===== src/rtl/xcvr_pkg.sv =====
// Shared transceiver definitions: receive FSM encoding, sample/word widths, sign-extension helper.
// Latency: none (types and constants only).
// Backpressure: not applicable.
package xcvr_pkg;

    localparam int COMP_W   = 12;
    localparam int EXT_W    = 16;
    localparam int SAMPLE_W = 24;
    localparam int WORD_W   = 32;

    typedef enum logic [1:0] {
        ST_IDLE  = 2'd0,
        ST_RUN   = 2'd1,
        ST_DRAIN = 2'd2
    } rx_state_e;

    function automatic logic [EXT_W-1:0] sext(input logic [COMP_W-1:0] c);
        return {{(EXT_W-COMP_W){c[COMP_W-1]}}, c};
    endfunction

endpackage


===== src/rtl/sync_fifo_fwft.sv =====
// First-word-fall-through FIFO; DEPTH words total including the output register.
// Latency: write at edge N is visible on rd_vld_o after edge N+1.
// Backpressure: write refused when full unless a read happens in the same cycle.
module sync_fifo_fwft #(
    parameter int WIDTH = 32,
    parameter int DEPTH = 8
) (
    input  logic             clk,
    input  logic             reset,
    input  logic             wr_vld_i,
    input  logic [WIDTH-1:0] wr_dat_i,
    output logic             full_o,
    output logic             empty_o,
    output logic             rd_vld_o,
    output logic [WIDTH-1:0] rd_dat_o,
    input  logic             rd_rdy_i
);
    localparam int          AW       = $clog2(DEPTH);
    localparam logic [AW:0] FULL_CNT = (AW+1)'(DEPTH);
    localparam logic [AW:0] ONE      = (AW+1)'(1);

    logic [WIDTH-1:0] mem_q [DEPTH];
    logic [AW:0]      wptr_q, wptr_d, rptr_q, rptr_d;
    logic             rd_vld_q, rd_vld_d;
    logic [WIDTH-1:0] rd_dat_q, rd_dat_d;
    logic [AW:0]      mem_cnt, occ;
    logic             pop, wr_en, load;

    always_comb begin
        mem_cnt  = wptr_q - rptr_q;
        occ      = mem_cnt + {{AW{1'b0}}, rd_vld_q};
        pop      = rd_vld_q & rd_rdy_i;
        full_o   = (occ == FULL_CNT);
        empty_o  = (occ == '0);
        wr_en    = wr_vld_i & (~full_o | pop);
        // refill the output register whenever it is free or being emptied this cycle
        load     = (mem_cnt != '0) & (~rd_vld_q | pop);
        wptr_d   = wr_en ? wptr_q + ONE : wptr_q;
        rptr_d   = load ? rptr_q + ONE : rptr_q;
        rd_vld_d = load ? 1'b1 : (pop ? 1'b0 : rd_vld_q);
        rd_dat_d = load ? mem_q[rptr_q[AW-1:0]] : rd_dat_q;
    end

    always_ff @(posedge clk) begin
        if (wr_en) begin
            mem_q[wptr_q[AW-1:0]] <= wr_dat_i;
        end
    end

    always_ff @(posedge clk or posedge reset) begin
        if (reset) begin
            wptr_q   <= '0;
            rptr_q   <= '0;
            rd_vld_q <= 1'b0;
            rd_dat_q <= '0;
        end else begin
            wptr_q   <= wptr_d;
            rptr_q   <= rptr_d;
            rd_vld_q <= rd_vld_d;
            rd_dat_q <= rd_dat_d;
        end
    end

    assign rd_vld_o = rd_vld_q;
    assign rd_dat_o = rd_dat_q;

endmodule


===== src/rtl/rx_sample_packer.sv =====
// Packs 12-bit I/Q ADC samples into sign-extended 32-bit words through a FWFT FIFO, with drop stats.
// Latency: sample accepted at edge N appears on m_valid after edge N+1.
// Backpressure: m_ready stalls the output; samples arriving while full are dropped and counted.
module rx_sample_packer
    import xcvr_pkg::*;
#(
    parameter int DEPTH   = 8,
    parameter bit SWAP_IQ = 1'b0
) (
    input  logic                clk,
    input  logic                reset,
    input  logic                rx_enable,
    input  logic [SAMPLE_W-1:0] adc_data,
    input  logic                adc_valid,
    output logic [WORD_W-1:0]   m_data,
    output logic                m_valid,
    input  logic                m_ready,
    output logic                overflow,
    output logic [15:0]         drop_count,
    input  logic                clear_stats,
    output logic                busy
);
    localparam logic [15:0] CNT_MAX = 16'hFFFF;

    rx_state_e         state_q, state_d;
    logic              overflow_q, overflow_d;
    logic [15:0]       drop_cnt_q, drop_cnt_d;
    logic [EXT_W-1:0]  i_ext, q_ext;
    logic [WORD_W-1:0] packed_word;
    logic              push_try, pop, drop;
    logic              fifo_full, fifo_empty;

    always_comb begin
        i_ext       = sext(adc_data[SAMPLE_W-1:COMP_W]);
        q_ext       = sext(adc_data[COMP_W-1:0]);
        packed_word = SWAP_IQ ? {q_ext, i_ext} : {i_ext, q_ext};
        push_try    = (state_q == ST_RUN) & rx_enable & adc_valid;
        pop         = m_valid & m_ready;
        drop        = push_try & fifo_full & ~pop;
    end

    always_comb begin
        state_d = state_q;
        case (state_q)
            ST_IDLE:  if (rx_enable) state_d = ST_RUN;
            ST_RUN:   if (!rx_enable) state_d = ST_DRAIN;
            ST_DRAIN: begin
                if (rx_enable) begin
                    state_d = ST_RUN;
                end else if (fifo_empty && !m_valid) begin
                    state_d = ST_IDLE;
                end
            end
            default:  state_d = ST_IDLE;
        endcase
    end

    // a clear in the same cycle as a drop wins, so both stats read zero afterwards
    always_comb begin
        overflow_d = overflow_q | drop;
        drop_cnt_d = (drop && drop_cnt_q != CNT_MAX) ? drop_cnt_q + 16'd1 : drop_cnt_q;
        if (clear_stats) begin
            overflow_d = 1'b0;
            drop_cnt_d = '0;
        end
    end

    always_ff @(posedge clk or posedge reset) begin
        if (reset) begin
            state_q    <= ST_IDLE;
            overflow_q <= 1'b0;
            drop_cnt_q <= '0;
        end else begin
            state_q    <= state_d;
            overflow_q <= overflow_d;
            drop_cnt_q <= drop_cnt_d;
        end
    end

    sync_fifo_fwft #(
        .WIDTH (WORD_W),
        .DEPTH (DEPTH)
    ) u_fifo (
        .clk      (clk),
        .reset    (reset),
        .wr_vld_i (push_try),
        .wr_dat_i (packed_word),
        .full_o   (fifo_full),
        .empty_o  (fifo_empty),
        .rd_vld_o (m_valid),
        .rd_dat_o (m_data),
        .rd_rdy_i (m_ready)
    );

    assign overflow   = overflow_q;
    assign drop_count = drop_cnt_q;
    assign busy       = (state_q != ST_IDLE);

endmodule


===== config.mk =====
export PLATFORM = ihp-sg13g2
export DESIGN_NAME = rx_sample_packer
export DESIGN_NICKNAME = d
export VERILOG_FILES = /design/src/rtl/xcvr_pkg.sv /design/src/rtl/sync_fifo_fwft.sv /design/src/rtl/rx_sample_packer.sv
export SDC_FILE = /design/constraint.sdc
export NUM_CORES = 1
export LEC_CHECK = 0
export BUFFER_PORTS_ARGS = -buffer_cell sg13g2_buf_2
export CORE_MARGIN = 20
export CORE_UTILIZATION = 40
export DETAILED_ROUTE_END_ITERATION = 6
export PLACE_DENSITY = 0.6
export SLEW_MARGIN = 10
export SYNTH_ARGS = -nofsm -noshare
export SYNTH_HDL_FRONTEND = slang
export SYNTH_SLANG_ARGS = --single-unit

===== constraint.sdc =====
create_clock -name clk -period 2.4 [get_ports clk]
set_clock_uncertainty 0.1 [all_clocks]
set_input_delay 0.36 -clock clk [delete_from_list [all_inputs] [get_ports clk]]
set_output_delay 0.36 -clock clk [all_outputs]
set_load 0.05 [all_outputs]

Word-level counts from Yosys, hierarchy flattened
Memory sizes are Yosys's and may differ from the RTL's. A register that Yosys moved wholly into a read port is not among the register bits.
Index checks and enable logic that the tools add are counted.
Word-level totals
  register bits: 28
  latch bits: 0
  bits in writable memories: 256
  bits in read-only memories: 0
  input bits: 30
  output and inout port bits: 51
  word-level logic and storage cells: 54
  memories: 1
Operators by class
  add/subtract/negate cells: 5
  $mul: 0
  divide/modulo/power cells: 0
  $lt $le $gt $ge: 0
  equality and inequality tests: 7
  shift operators: 0
  muxes and demuxes: 12
  bitwise logic cells: 13
  reduce and logical (&&, ||, !) cells: 10
Memories
  u_fifo.mem_q: depth 8, bits a word 32, read ports 1, clocked after Yosys merged registers in 1, wr ports 1, line sync_fifo_fwft.sv:22  | logic [WIDTH-1:0] mem_q [DEPTH];
Operator list (number)
  16-bit 2-to-1 mux: 2
  16-bit by 1-bit adder with 16-bit output (second input constant): 1
  16-bit != test (second input constant): 1
  4-bit by 1-bit adder with 4-bit output (second input constant): 2
  2-bit 2-to-1 mux: 4
  1-bit bitwise AND: 7
  2-bit case mux with 3 select lines: 1
  2-bit nonzero test: 3
  1-bit 2-to-1 mux: 5
  4-bit by 1-bit adder with 4-bit output: 1
  4-bit equality test (second input constant): 1
  4-bit logical NOT: 1
  2-bit != test (second input constant): 2
  4-bit nonzero test: 1
  4-bit subtractor: 1
  3-bit != test (second input constant): 1
  1-bit inverter: 3
  1-bit OR: 3
  3-bit AND reduction: 1
  2-bit by 1-bit equality test with 1-bit output (second input constant): 1
  2-bit equality test (second input constant): 1
  1-bit logical AND: 2
  2-bit logical NOT: 1
  1-bit logical NOT: 1

Longest topological paths before layout
Gate-level depths: netlist of the first run.
  word-level depth: 8
  mapped depth: 12
  depth with buffers taken out: 7

Cells and area by module
From an unflattened synthesis of the first run, not the netlist that was laid out.
Unflattened totals
  cells, all modules: 1033
  area, all modules: 26762.3 sq um
By module, submodules not included
  sync_fifo_fwft: instances 1, cells each 926, area an instance 24942.5 sq um, seq. area each 14549.7 sq um
  rx_sample_packer: instances 1, cells each 107, area an instance 1819.8 sq um, seq. area each 930.8 sq um

Worst setup path before layout of the first run
No wires, ideal clock.
  kind: flip-flop to flip-flop
  start: register u_fifo.rd_vld_q (netlist: u_fifo.rd_vld_o)
  end: memory u_fifo.mem_q[5][10]
  setup time: 0.122 ns
  arrival time: 1.621 ns
  required time: 2.178 ns
  path slack: 0.557 ns
  cell stages (with the launch flop): 13
  buffers on the path: 5
  period minus slack after synthesis: 1.843 ns
  path through: dfrbpq_1 -> buf_2 -> nand3b_1 -> mux2_1 -> buf_2 -> or2_1 -> mux2_1 -> nand4_1 -> buf_4 -> and4_1 -> buf_8 -> buf_16 -> mux2_1
On the way
  cells in the longest elaborated chain, start to end: 7
  elaborated cells on any way between the ends: 8
  those cells by class: add/sub: 1; eq/ne: 1; mux: 2; bitwise: 4
Ends and longest elaborated chain
  start: declaration: line sync_fifo_fwft.sv:24  | logic rd_vld_q, rd_vld_d;
  start signal: assignment: line sync_fifo_fwft.sv:59  | rd_vld_q <= rd_vld_d;
  4-bit by 1-bit adder with 4-bit output: line sync_fifo_fwft.sv:31  | occ = mem_cnt + {{AW{1'b0}}, rd_vld_q};
  4-bit equality test: line sync_fifo_fwft.sv:33  | full_o = (occ == FULL_CNT);
  1-bit inverter: line sync_fifo_fwft.sv:35  | wr_en = wr_vld_i & (~full_o | pop);
  1-bit OR (*): line sync_fifo_fwft.sv:35
  1-bit bitwise AND (*): line sync_fifo_fwft.sv:35
  1-bit 2-to-1 mux (*): line sync_fifo_fwft.sv:45  | if (wr_en) begin
  1-bit 2-to-1 mux (implied by the code) (*): line sync_fifo_fwft.sv:46  | mem_q[wptr_q[AW-1:0]] <= wr_dat_i;
  end: declaration: line sync_fifo_fwft.sv:22
Mark *: on every way between the ends. The rest lies on a longest branch, timed or not.

Final worst setup path of the first run
  start: register u_fifo.wptr_q[1]
  end: memory u_fifo.mem_q[5][19]
On the way
  cells in the longest elaborated chain, start to end: 8
Ends and longest elaborated chain
  start: declaration: line sync_fifo_fwft.sv:23  | logic [AW:0] wptr_q, wptr_d, rptr_q, rptr_d;
  start signal: assignment: line sync_fifo_fwft.sv:57  | wptr_q <= wptr_d;
  4-bit subtractor: line sync_fifo_fwft.sv:30  | mem_cnt = wptr_q - rptr_q;
  4-bit by 1-bit adder with 4-bit output: line sync_fifo_fwft.sv:31
  4-bit equality test: line sync_fifo_fwft.sv:33
  1-bit inverter: line sync_fifo_fwft.sv:35
  1-bit OR: line sync_fifo_fwft.sv:35
  1-bit bitwise AND: line sync_fifo_fwft.sv:35
  1-bit 2-to-1 mux: line sync_fifo_fwft.sv:45
  1-bit 2-to-1 mux (implied by the code): line sync_fifo_fwft.sv:46
Several ways; a longest one is shown, not always the timed one.

==> metrics.cfg, run 1 <==
[clock_tree]
tritoncts=done
cts_setup_buffers=0
htree_levels=3
cts-hold-fix-buffers=0
clock-sinks=244
number_of_buffers_on_the_longest_clock_path=3
clk_root_buffer_cell=buf_8
clock_latency_ps=290
ctsResizeCount=0
clk_transition_reported_paths_ps=30
cts_inserted_buffers=40

[floorplan]
std_cell_rows=60
fp.dieArea_mm2=0.0731
chipWidth_um=270
well_tap_count=0
die_height_um=270
core_mm2=0.0521
floorplan.initialDensity_pct=40.7
top_level_ports=81

[logic_synthesis]
synth_area_mm2=0.0212
synth-seq-area-share_pct=56.3
post_synthesis_area_per_instance_um2=25.1
post-synth-top-area-cell=dfrbpq_1
top_cells_by_area_in_the_synthesized_netlist=dfrbpq_1, mux2_1, mux4_1
synth-warning-count=1
synthDistinctLibCells=33
netlist_instances=845
postSynthRegisterBits=244
yosys.area.top_type_share_pct=56.3

[routing]
dr_total_vias=6671
remaining_drc_errors=0
drt.antenna.violating_nets=0
post_drt_via_cell_ratio=5.84
detailedRoute.firstIterationViolations=271
detailedRoute.firstPassIterationCount=4
drt-total-wl_um=35100
dr_wl_cell_um=30.7

[power]
switching_power_mw=3.78
power.clock.fraction_pct=20.8
share_seq_of_total_power_pct=51.8
design_power_total_mw=16.3
peakVddDrop_mv=9.03
internal-power_mw=12.5
leakagePower_nw=1900
p_sw_share_pct=23.2
power_per_cell_area_mw_per_mm2=672
comb_power_share_pct=27.4

[cells_and_area]
finish.net_count=1173
regArea_mm2=0.0120
ratio_of_cells_with_drive_above_1_in_the_final_layout_pct=12.9
multi_input_logic_area_mm2=0.00782
layout-area-overhead-vs-synth_pct=14.4
diodes=0
final.fill_count=2890

[timing]
layout_worst_path_cycle_share_pct=90.7
worstMarginPinSlew_ps=478
setup_total_negative_slack_ps=0
rsz0062_at_grt=false
maxSlewViolCount=0
timing.final.setup_violations=0
achievable-frequency_ghz=0.459
postLayoutSetupSlackWorst_ps=223
timing.max_slew.rel_slack_pct=80.9
max_fanout_violation_count=0
whs_ps=116
period_needed_ps=2180
final-hold-violation-count=0

[global_route]
grt_pass1_vias=7538
grt_first_pass_wirelength_um=54600
overflow=0
gr-usage-all-layers_pct=6.43
antenna_found_initial=0
grt_start_max_net_pins=9

[worst_setup_path]
critPathKind=reg2reg
critical_path.max_stage_delay_ps=360
r2r_end=u_fifo.mem_q[5][19]
crit_path_cell_trace=buf_1 -> xor2_1 -> nor3_1 -> o21ai_1 -> nand3_1 -> nand4_1 -> buf_1 -> and4_1 -> buf_4 -> mux2_1
crit_path_frequent_cell=buf_1
worst-endpoint-required_ps=2470
worst-r2r-cell-count=10
start_kind=flip-flop
r2r-start=u_fifo.wptr_q[1]
slowest_stage=and4_1
setup.reg_to_reg.worst_slack_ps=220
timing.critical_path.arrival_ps=2250
critPathMaxFanout=7
worstSetupEndpointType=flip-flop

[min_path]
timing.hold.worst.start=rx_enable
hold_path_end=state_q[1]
hold_class=in2reg
worst_hold_path.num_cells=2

[placed_design]
detailed_place_hpwl_um=25500
dpl_worst_slack_ps=219
count_of_port_buffers_added_during_placement=80
globalplace.congestion=0.490

[outcome]
status=complete, no violations

[run]
max_cap_violations=0

==> stage by stage <==
step                      util (%)  area (um2)  instances
after floorplan                  -       22600       1036
after global placement        43.3       22600       1099
after detailed placement      43.3       22600       1099
after CTS                     46.5       24300       1141
after global routing          46.6       24300       1143
final                         46.6       24300       1143
==> placed cells by master, fill, tap and decap left out, types with 12 or more instances in the layout <==
cell type / synthesis / final
dfrbpq_1: 244 / 244
mux2_1: 198 / 198
tiehi: 1 / 192
buf_2: 8 / 96
a21oi_1: 64 / 64
buf_1: 57 / 61
mux4_1: 48 / 48
nor2b_1: 34 / 34
nor2_1: 33 / 33
buf_16: 10 / 32
o21ai_1: 16 / 16
nand3_1: 14 / 14
inv_1: 12 / 12
nand4_1: 12 / 12
==> cell usage after synthesis (all sizes together) <==
cell type,number
a21o,1
a21oi,64
a221oi,2
and2,2
and3,6
and4,8
buf,96
dfrbpq,244
inv,12
mux2,198
mux4,48
nand2,10
nand2b,3
nand3,14
nand3b,3
nand4,12
nor2,33
nor2b,36
nor3,7
o21ai,16
or2,4
or3,8
or4,1
tiehi,1
xnor2,11
xor2,5
==> flip-flops by register name, summed over array words and instances, names as in the netlist <==
register         count
u_fifo.rptr_q        4
u_fifo.rd_dat_o     24
state_q              2
u_fifo.rd_vld_o      1
drop_count          16
overflow             1
u_fifo.mem_q       192
u_fifo.wptr_q        4
==> critical path: cells and delay by family, from the launching register on <==
kind                      cells  cell delay, ps
xor gates and xnor gates      1             160
muxes                         1             170
and+or+nand+nor               4             670
AOI/OAI and AO/OA             1             180
DFF                           1             210
buffers and inverters         3             540
==> how the worst max path moves through the flow <==
stage | start | end | slack (ps) | cells past startpoint
after floorplan | u_fifo.rd_vld_o | u_fifo.mem_q[5][10] | 560 | 12
after CTS | u_fifo.wptr_q[1] | u_fifo.mem_q[5][19] | 200 | 10
final | u_fifo.wptr_q[1] | u_fifo.mem_q[5][19] | 220 | 10
after global placement | u_fifo.rptr_q[1] | u_fifo.mem_q[5][21] | 260 | 9
after detailed placement | u_fifo.wptr_q[1] | u_fifo.mem_q[5][19] | 220 | 10
after global routing | u_fifo.rptr_q[0] | u_fifo.mem_q[3][6] | 2 | 10
==> power by group through the flow <==
stage                     clock [mW]  combinational [mW]  sequential (mW)
final                           3.40                4.46             8.45
after global routing            3.58                4.84             8.60
after CTS                       3.44                4.52             8.48
after detailed placement           0                4.49             8.52
after global placement             0                4.45             8.50
after floorplan                    0                3.57             8.58
==> per-layer routing <==
layer   global-route usage, %  routed length, um
Metal5                      0                  0
Metal4                      0                 42
Metal3                   11.0              16300
Metal2                   15.2              18700
==> cell type report <==
type / count / area share [%]
Sequential cell: 244 / 49.2
Multi-Input combinational cell: 492 / 32.2
Clock buffer: 41 / 6.85
Tie cell: 192 / 5.74
Timing Repair Buffer: 161 / 5.68
Inverter: 12 / 0.269
Clock inverter: 1 / 0.0448
==> logic make-up (layout without fill, tap and decap cells) <==
| kind of cell | Yosys count | count (layout) | share of synthesized area [%] |
|---|---|---|---|
| mux | 246 | 246 | 25.5 |
| flops | 244 | 244 | 56.3 |
| simple gates | 147 | 147 | 6.60 |
| buf+inv | 108 | 215 | 6.81 |
| compound gates | 83 | 83 | 3.62 |
| xor+xnor | 16 | 16 | 1.09 |
| other cells | 1 | 192 | 0.0342 |
Power figures use the tool's default switching activity.
==> run 2: changes to the inputs <==
Settings changed: CELL_PAD_IN_SITES_DETAIL_PLACEMENT set to 1, CELL_PAD_IN_SITES_GLOBAL_PLACEMENT set to 1, PLACE_DENSITY 0.6 to 0.68.
==> metrics.cfg, run 2 (synthesis gave the netlist of run 1 again) <==
[worst_setup_path]
timing.critical_path.arrival_ps=2320
critPathKind=reg2reg
start_kind=flip-flop
worstSetupEndpointType=flip-flop
crit_path_cell_trace=buf_1 -> xor2_1 -> nor3_1 -> o21ai_1 -> nand3_1 -> nand4_1 -> buf_1 -> nand4_1 -> buf_2 -> buf_2 -> mux2_1
setup.reg_to_reg.worst_slack_ps=150
critical_path.max_stage_delay_ps=220
cpLargestDelayFamily=buffers and inverters
slowest_stage=dfrbpq_1
worst-endpoint-required_ps=2470
r2r_end=u_fifo.mem_q[1][22]
worst-r2r-cell-count=11
r2r-start=u_fifo.wptr_q[1]
path_buf_inv=4
critPathMaxFanout=8

[timing]
achievable-frequency_ghz=0.444
period_needed_ps=2250
worstMarginPinSlew_ps=448
rsz0062_at_grt=false
final-hold-violation-count=0
layout_worst_path_cycle_share_pct=93.9
timing.max_slew.rel_slack_pct=82.1
setup_total_negative_slack_ps=0
timing.final.setup_violations=0
max_fanout_violation_count=0
maxSlewViolCount=0

[power]
comb_power_share_pct=27.8
peakVddDrop_mv=7.81
p_sw_share_pct=23.6
leakagePower_nw=1810
internal-power_mw=12.5
power_per_cell_area_mw_per_mm2=675
share_seq_of_total_power_pct=51.5
switching_power_mw=3.86
power.clock.fraction_pct=20.8

[clock_tree]
cts_inserted_buffers=40
number_of_buffers_on_the_longest_clock_path=3
clk_root_buffer_cell=buf_8
clock-sinks=244
tritoncts=done
clk_transition_reported_paths_ps=30
clock_latency_ps=300
htree_levels=3
ctsResizeCount=0

[floorplan]
fp.dieArea_mm2=0.0731
chipWidth_um=270
core_mm2=0.0521
floorplan.initialDensity_pct=40.7
die_height_um=270
well_tap_count=0
std_cell_rows=60
top_level_ports=81

[global_route]
antenna_found_initial=0
grt_first_pass_wirelength_um=56700
grt_start_max_net_pins=9
overflow=0
grt_pass1_vias=7785
gr-usage-all-layers_pct=6.68

[routing]
detailedRoute.firstPassIterationCount=4
detailedRoute.firstIterationViolations=251
routed_length_on_metal2_um=19900
dr_total_vias=6826
drt-total-wl_um=37000
dr_wl_cell_um=32.2
post_drt_via_cell_ratio=5.95
metal3RoutedLength_um=17000
remaining_drc_errors=0
drt.antenna.violating_nets=0
metal4WireLength_um=135

[cells_and_area]
flip_flop_count_of_the_largest_register_all_copies_and_words_added=192
diodes=0
multi_input_logic_area_mm2=0.00782
finish.net_count=1178
layout_commonest_cell=dfrbpq_1
layout-area-overhead-vs-synth_pct=14.6
layout_common_cells=dfrbpq_1, mux2_1, tiehi
regArea_mm2=0.0120
final.fill_count=3213
ratio_of_cells_with_drive_above_1_in_the_final_layout_pct=12.5
layoutNonFillerInstCount=1148

[min_path]
timing.hold.worst.start=rx_enable
hold_class=in2reg
worst_hold_path.num_cells=2
hold_path_end=state_q[1]

[placed_design]
dpl.cell_count=1100
count_of_port_buffers_added_during_placement=80
globalplace.congestion=0.487
detailed_place_hpwl_um=26900

[outcome]
status=complete, no violations

[run]
max_cap_violations=0

run 2: cell types whose count changed in the layout (fill, tap and decap cells not counted), sizes merged:
cell,previous run,this run
buf,202,207
run 2: how the worst max path moves through the flow:
| stage | from | end | slack [ps] | depth (start not counted) |
|---|---|---|---|---|
| after global placement | u_fifo.wptr_q[1] | u_fifo.mem_q[3][10] | 200 | 10 |
| final | u_fifo.wptr_q[1] | u_fifo.mem_q[1][22] | 150 | 11 |
| after CTS | u_fifo.wptr_q[1] | u_fifo.mem_q[3][10] | 90 | 10 |
| after global routing | u_fifo.wptr_q[1] | u_fifo.mem_q[1][22] | 5 | 11 |
| after detailed placement | u_fifo.wptr_q[1] | u_fifo.mem_q[3][8] | 110 | 10 |
| after floorplan | u_fifo.rd_vld_o | u_fifo.mem_q[5][10] | 560 | 12 |
run 2: cell type report:
type / count / share of cell area [%]
inverter: 12 / 0.269
sequential: 244 / 49.1
multi-input combinational: 492 / 32.2
clock inverter: 1 / 0.0448
tie: 192 / 5.73
timing repair buffer: 166 / 5.80
clock buffer: 41 / 6.84
run 2: power by group through the flow:
stage / clock network, mW / logic (mW) / registers [mW]
after global placement: 0 / 4.50 / 8.47
after CTS: 3.46 / 4.61 / 8.47
after global routing: 3.60 / 4.94 / 8.59
after detailed placement: 0 / 4.58 / 8.51
after floorplan: 0 / 3.57 / 8.58
final: 3.41 / 4.55 / 8.44
run 2: repair_timing:
action | 4_1_cts | 5_1_grt
setup buffers | 0 | 6
setup endpoints to repair | 0 | 37
hold buffers | 0 | 0
run 2: stage by stage:
stage                     worst slack (ps)  total power [mW]  cell area [um2]  hold WS (ps)  utilization (%)
final                                  148              16.4            24300           121             46.6
after global placement                 204              13.0            22600           179             43.3
after global routing                  4.55              17.1            24300          96.8             46.6
after CTS                             94.8              16.5            24300          92.2             46.5
after floorplan                        557              12.2            22600           167                -
after detailed placement               110              13.1            22600           188             43.3
run 2: layer usage:
metal | part of all wire (%) | GRT usage [%]
Metal2 | 54 | 16.2
Metal3 | 46 | 11.1
Metal4 | 0.37 | 0
Metal5 | 0.0027 | 0
==> run 3: changes to the inputs <==
Settings changed: ABC_AREA set to 1, PLACE_DENSITY 0.68 to 0.71, SLEW_MARGIN 10 to unset.
==> metrics.cfg, run 3 <==
[outcome]
status=complete, no violations

[worst_setup_path]
start_kind=flip-flop
timing.critical_path.arrival_ps=2240
worst-endpoint-required_ps=2450
worstSetupEndpointType=flip-flop
critPathKind=reg2reg
critPathMaxFanout=8

[logic_synthesis]
postSynthRegisterBits=244
synth-warning-count=1
netlist_instances=1211
synth-seq-area-share_pct=57.7
top_cells_by_area_in_the_synthesized_netlist=dfrbpq_1, nand2_1, o21ai_1
synthDistinctLibCells=30
post_synthesis_area_per_instance_um2=17.1
yosys.area.top_type_share_pct=57.7
synth_ff_type=dfrbpq_1
synth_common_cells=nand2_1, dfrbpq_1, o21ai_1
yosysMostFrequentCell=nand2_1
synth_area_mm2=0.0207
post-synth-top-area-cell=dfrbpq_1

[cells_and_area]
ratio_of_cells_with_drive_above_1_in_the_final_layout_pct=12.0
diodes=0
flip_flop_count_of_the_largest_register_all_copies_and_words_added=192
layout-area-overhead-vs-synth_pct=19.6
finish.net_count=1599
layout_commonest_cell=nand2_1
layout_common_cells=nand2_1, dfrbpq_1, o21ai_1
post-route-util_pct=49.0

[clock_tree]
clock_latency_ps=290
clock-sinks=244
cts-hold-fix-buffers=0
cts_inserted_buffers=40
htree_levels=3
clk_transition_reported_paths_ps=20
clk_root_buffer_cell=buf_8
number_of_buffers_on_the_longest_clock_path=3
tritoncts=done

[global_route]
gr-usage-all-layers_pct=8.00
grt_pass1_vias=9863
grt_first_pass_wirelength_um=68100
antenna_found_initial=0
grt_start_max_net_pins=9
overflow=0

[timing]
maxSlewViolCount=0
setup_total_negative_slack_ps=0
period_needed_ps=2200
layout_worst_path_cycle_share_pct=91.5
postLayoutSetupSlackWorst_ps=203
max_fanout_violation_count=0
timing.final.setup_violations=0
timing.max_slew.rel_slack_pct=86.9
worstMarginPinSlew_ps=329
whs_ps=139
rsz0062_at_grt=false
achievable-frequency_ghz=0.455
final-hold-violation-count=0

[placed_design]
dpl_worst_slack_ps=176
count_of_port_buffers_added_during_placement=80
detailed_place_hpwl_um=33200
globalplace.congestion=0.515

[floorplan]
fp.dieArea_mm2=0.0716
chipWidth_um=268
top_level_ports=81
die_height_um=268
std_cell_rows=59
core_mm2=0.0506
well_tap_count=0
floorplan.initialDensity_pct=40.9

[routing]
dr_total_vias=9023
detailedRoute.firstPassIterationCount=5
drt.antenna.violating_nets=0
detailedRoute.firstIterationViolations=334
drt-total-wl_um=43900
routed_length_on_metal2_um=23900
dr_wl_cell_um=28.0
remaining_drc_errors=0
metal3RoutedLength_um=19400
post_drt_via_cell_ratio=5.75
metal4WireLength_um=568

[power]
peakVddDrop_mv=16.0
leakagePower_nw=1610
power_per_cell_area_mw_per_mm2=638

[min_path]
hold_class=in2reg

[run]
max_cap_violations=0

run 3: cell types whose count changed after synthesis, moves of 13 or more:
cell	previous run	this run
mux4_1	48	0
nand2b_1	2	30
nand2_2	0	31
nand3_1	14	55
buf_8	15	2
a21oi_1	64	34
a221oi_1	2	31
inv_1	12	68
a22oi_1	0	15
nand2_1	10	259
a21o_1	1	18
o21ai_1	16	196
mux2_1	198	35
run 3: area by class of cell:
cell class	instances	area [um2]
Inverter	69	381
Fill cell	3421	25800
Multi-Input combinational cell	808	7560
Timing Repair Buffer	214	1830
Tie cell	192	1390
Sequential cell	244	12000
Clock buffer	41	1660
Clock inverter	1	10.9
run 3: critical path, cell delays in order (launching register included):
cell      delay, ps
dfrbpq_1        210
inv_4            60
nor2_1          100
nand2b_1        100
nand2_1          80
xor2_1          170
nand2b_1        140
nand2b_1        130
nand3_1         100
nand3_1         140
inv_1           140
nand2_2         190
buf_8           140
buf_2           130
o21ai_1         120
run 3: where the power goes:
group | internal [mW] | switching, mW
logic | 1.59 | 2.49
registers | 7.76 | 0.561
clock network | 2.21 | 1.20
total | 11.6 | 4.25
run 3: worst paths after layout:
path,from,to,slack (ps),cells after the start
worst max-delay path,u_fifo.rptr_q[0],u_fifo.mem_q[0][16],200,14
worst min-delay path,rx_enable,state_q[0],140,3
worst max register to register,u_fifo.rptr_q[0],u_fifo.mem_q[0][16],200,14
worst min register to register,u_fifo.mem_q[4][19],u_fifo.mem_q[4][19],180,2
max in group asynchronous,reset,u_fifo.rd_dat_o[18],1280,4
min in group asynchronous,reset,state_q[1],400,2
run 3: metrics by stage:
step	total power, mW	instances	cell area [um2]
2_1_floorplan	11.1	1402	22100
3_3_place_gp	12.3	1525	23100
3_5_place_dp	12.5	1525	23100
4_1_cts	15.9	1567	24800
5_1_grt	16.6	1569	24800
6_report	15.8	1569	24800
run 3: kinds of logic after synthesis:
| group | after synthesis | synth area share [%] |
|---|---|---|
| AO/OA/AOI/OAI | 294 | 14.1 |
| other | 1 | 0.0350 |
| buffers and inverters | 158 | 5.84 |
| XOR/XNOR | 11 | 0.770 |
| multiplexers | 35 | 3.06 |
| flip-flops | 244 | 57.7 |
| AND/OR/NAND/NOR | 468 | 18.5 |
run 3: repair_timing:
item                                    CTS  global route
resized for setup                         0             6
endpoints found under the setup margin    0            29
hold endpoints to repair                  0             0
setup buffers                             0             2
run 3: layer usage:
layer   global-route usage [%]  up-vias  share of wire, %
Metal1                       -     4796                 -
Metal2                    19.7     4155                55
Metal3                    12.9       70                44
Metal4                  0.0839        2               1.3
Metal5                       0        -             0.032
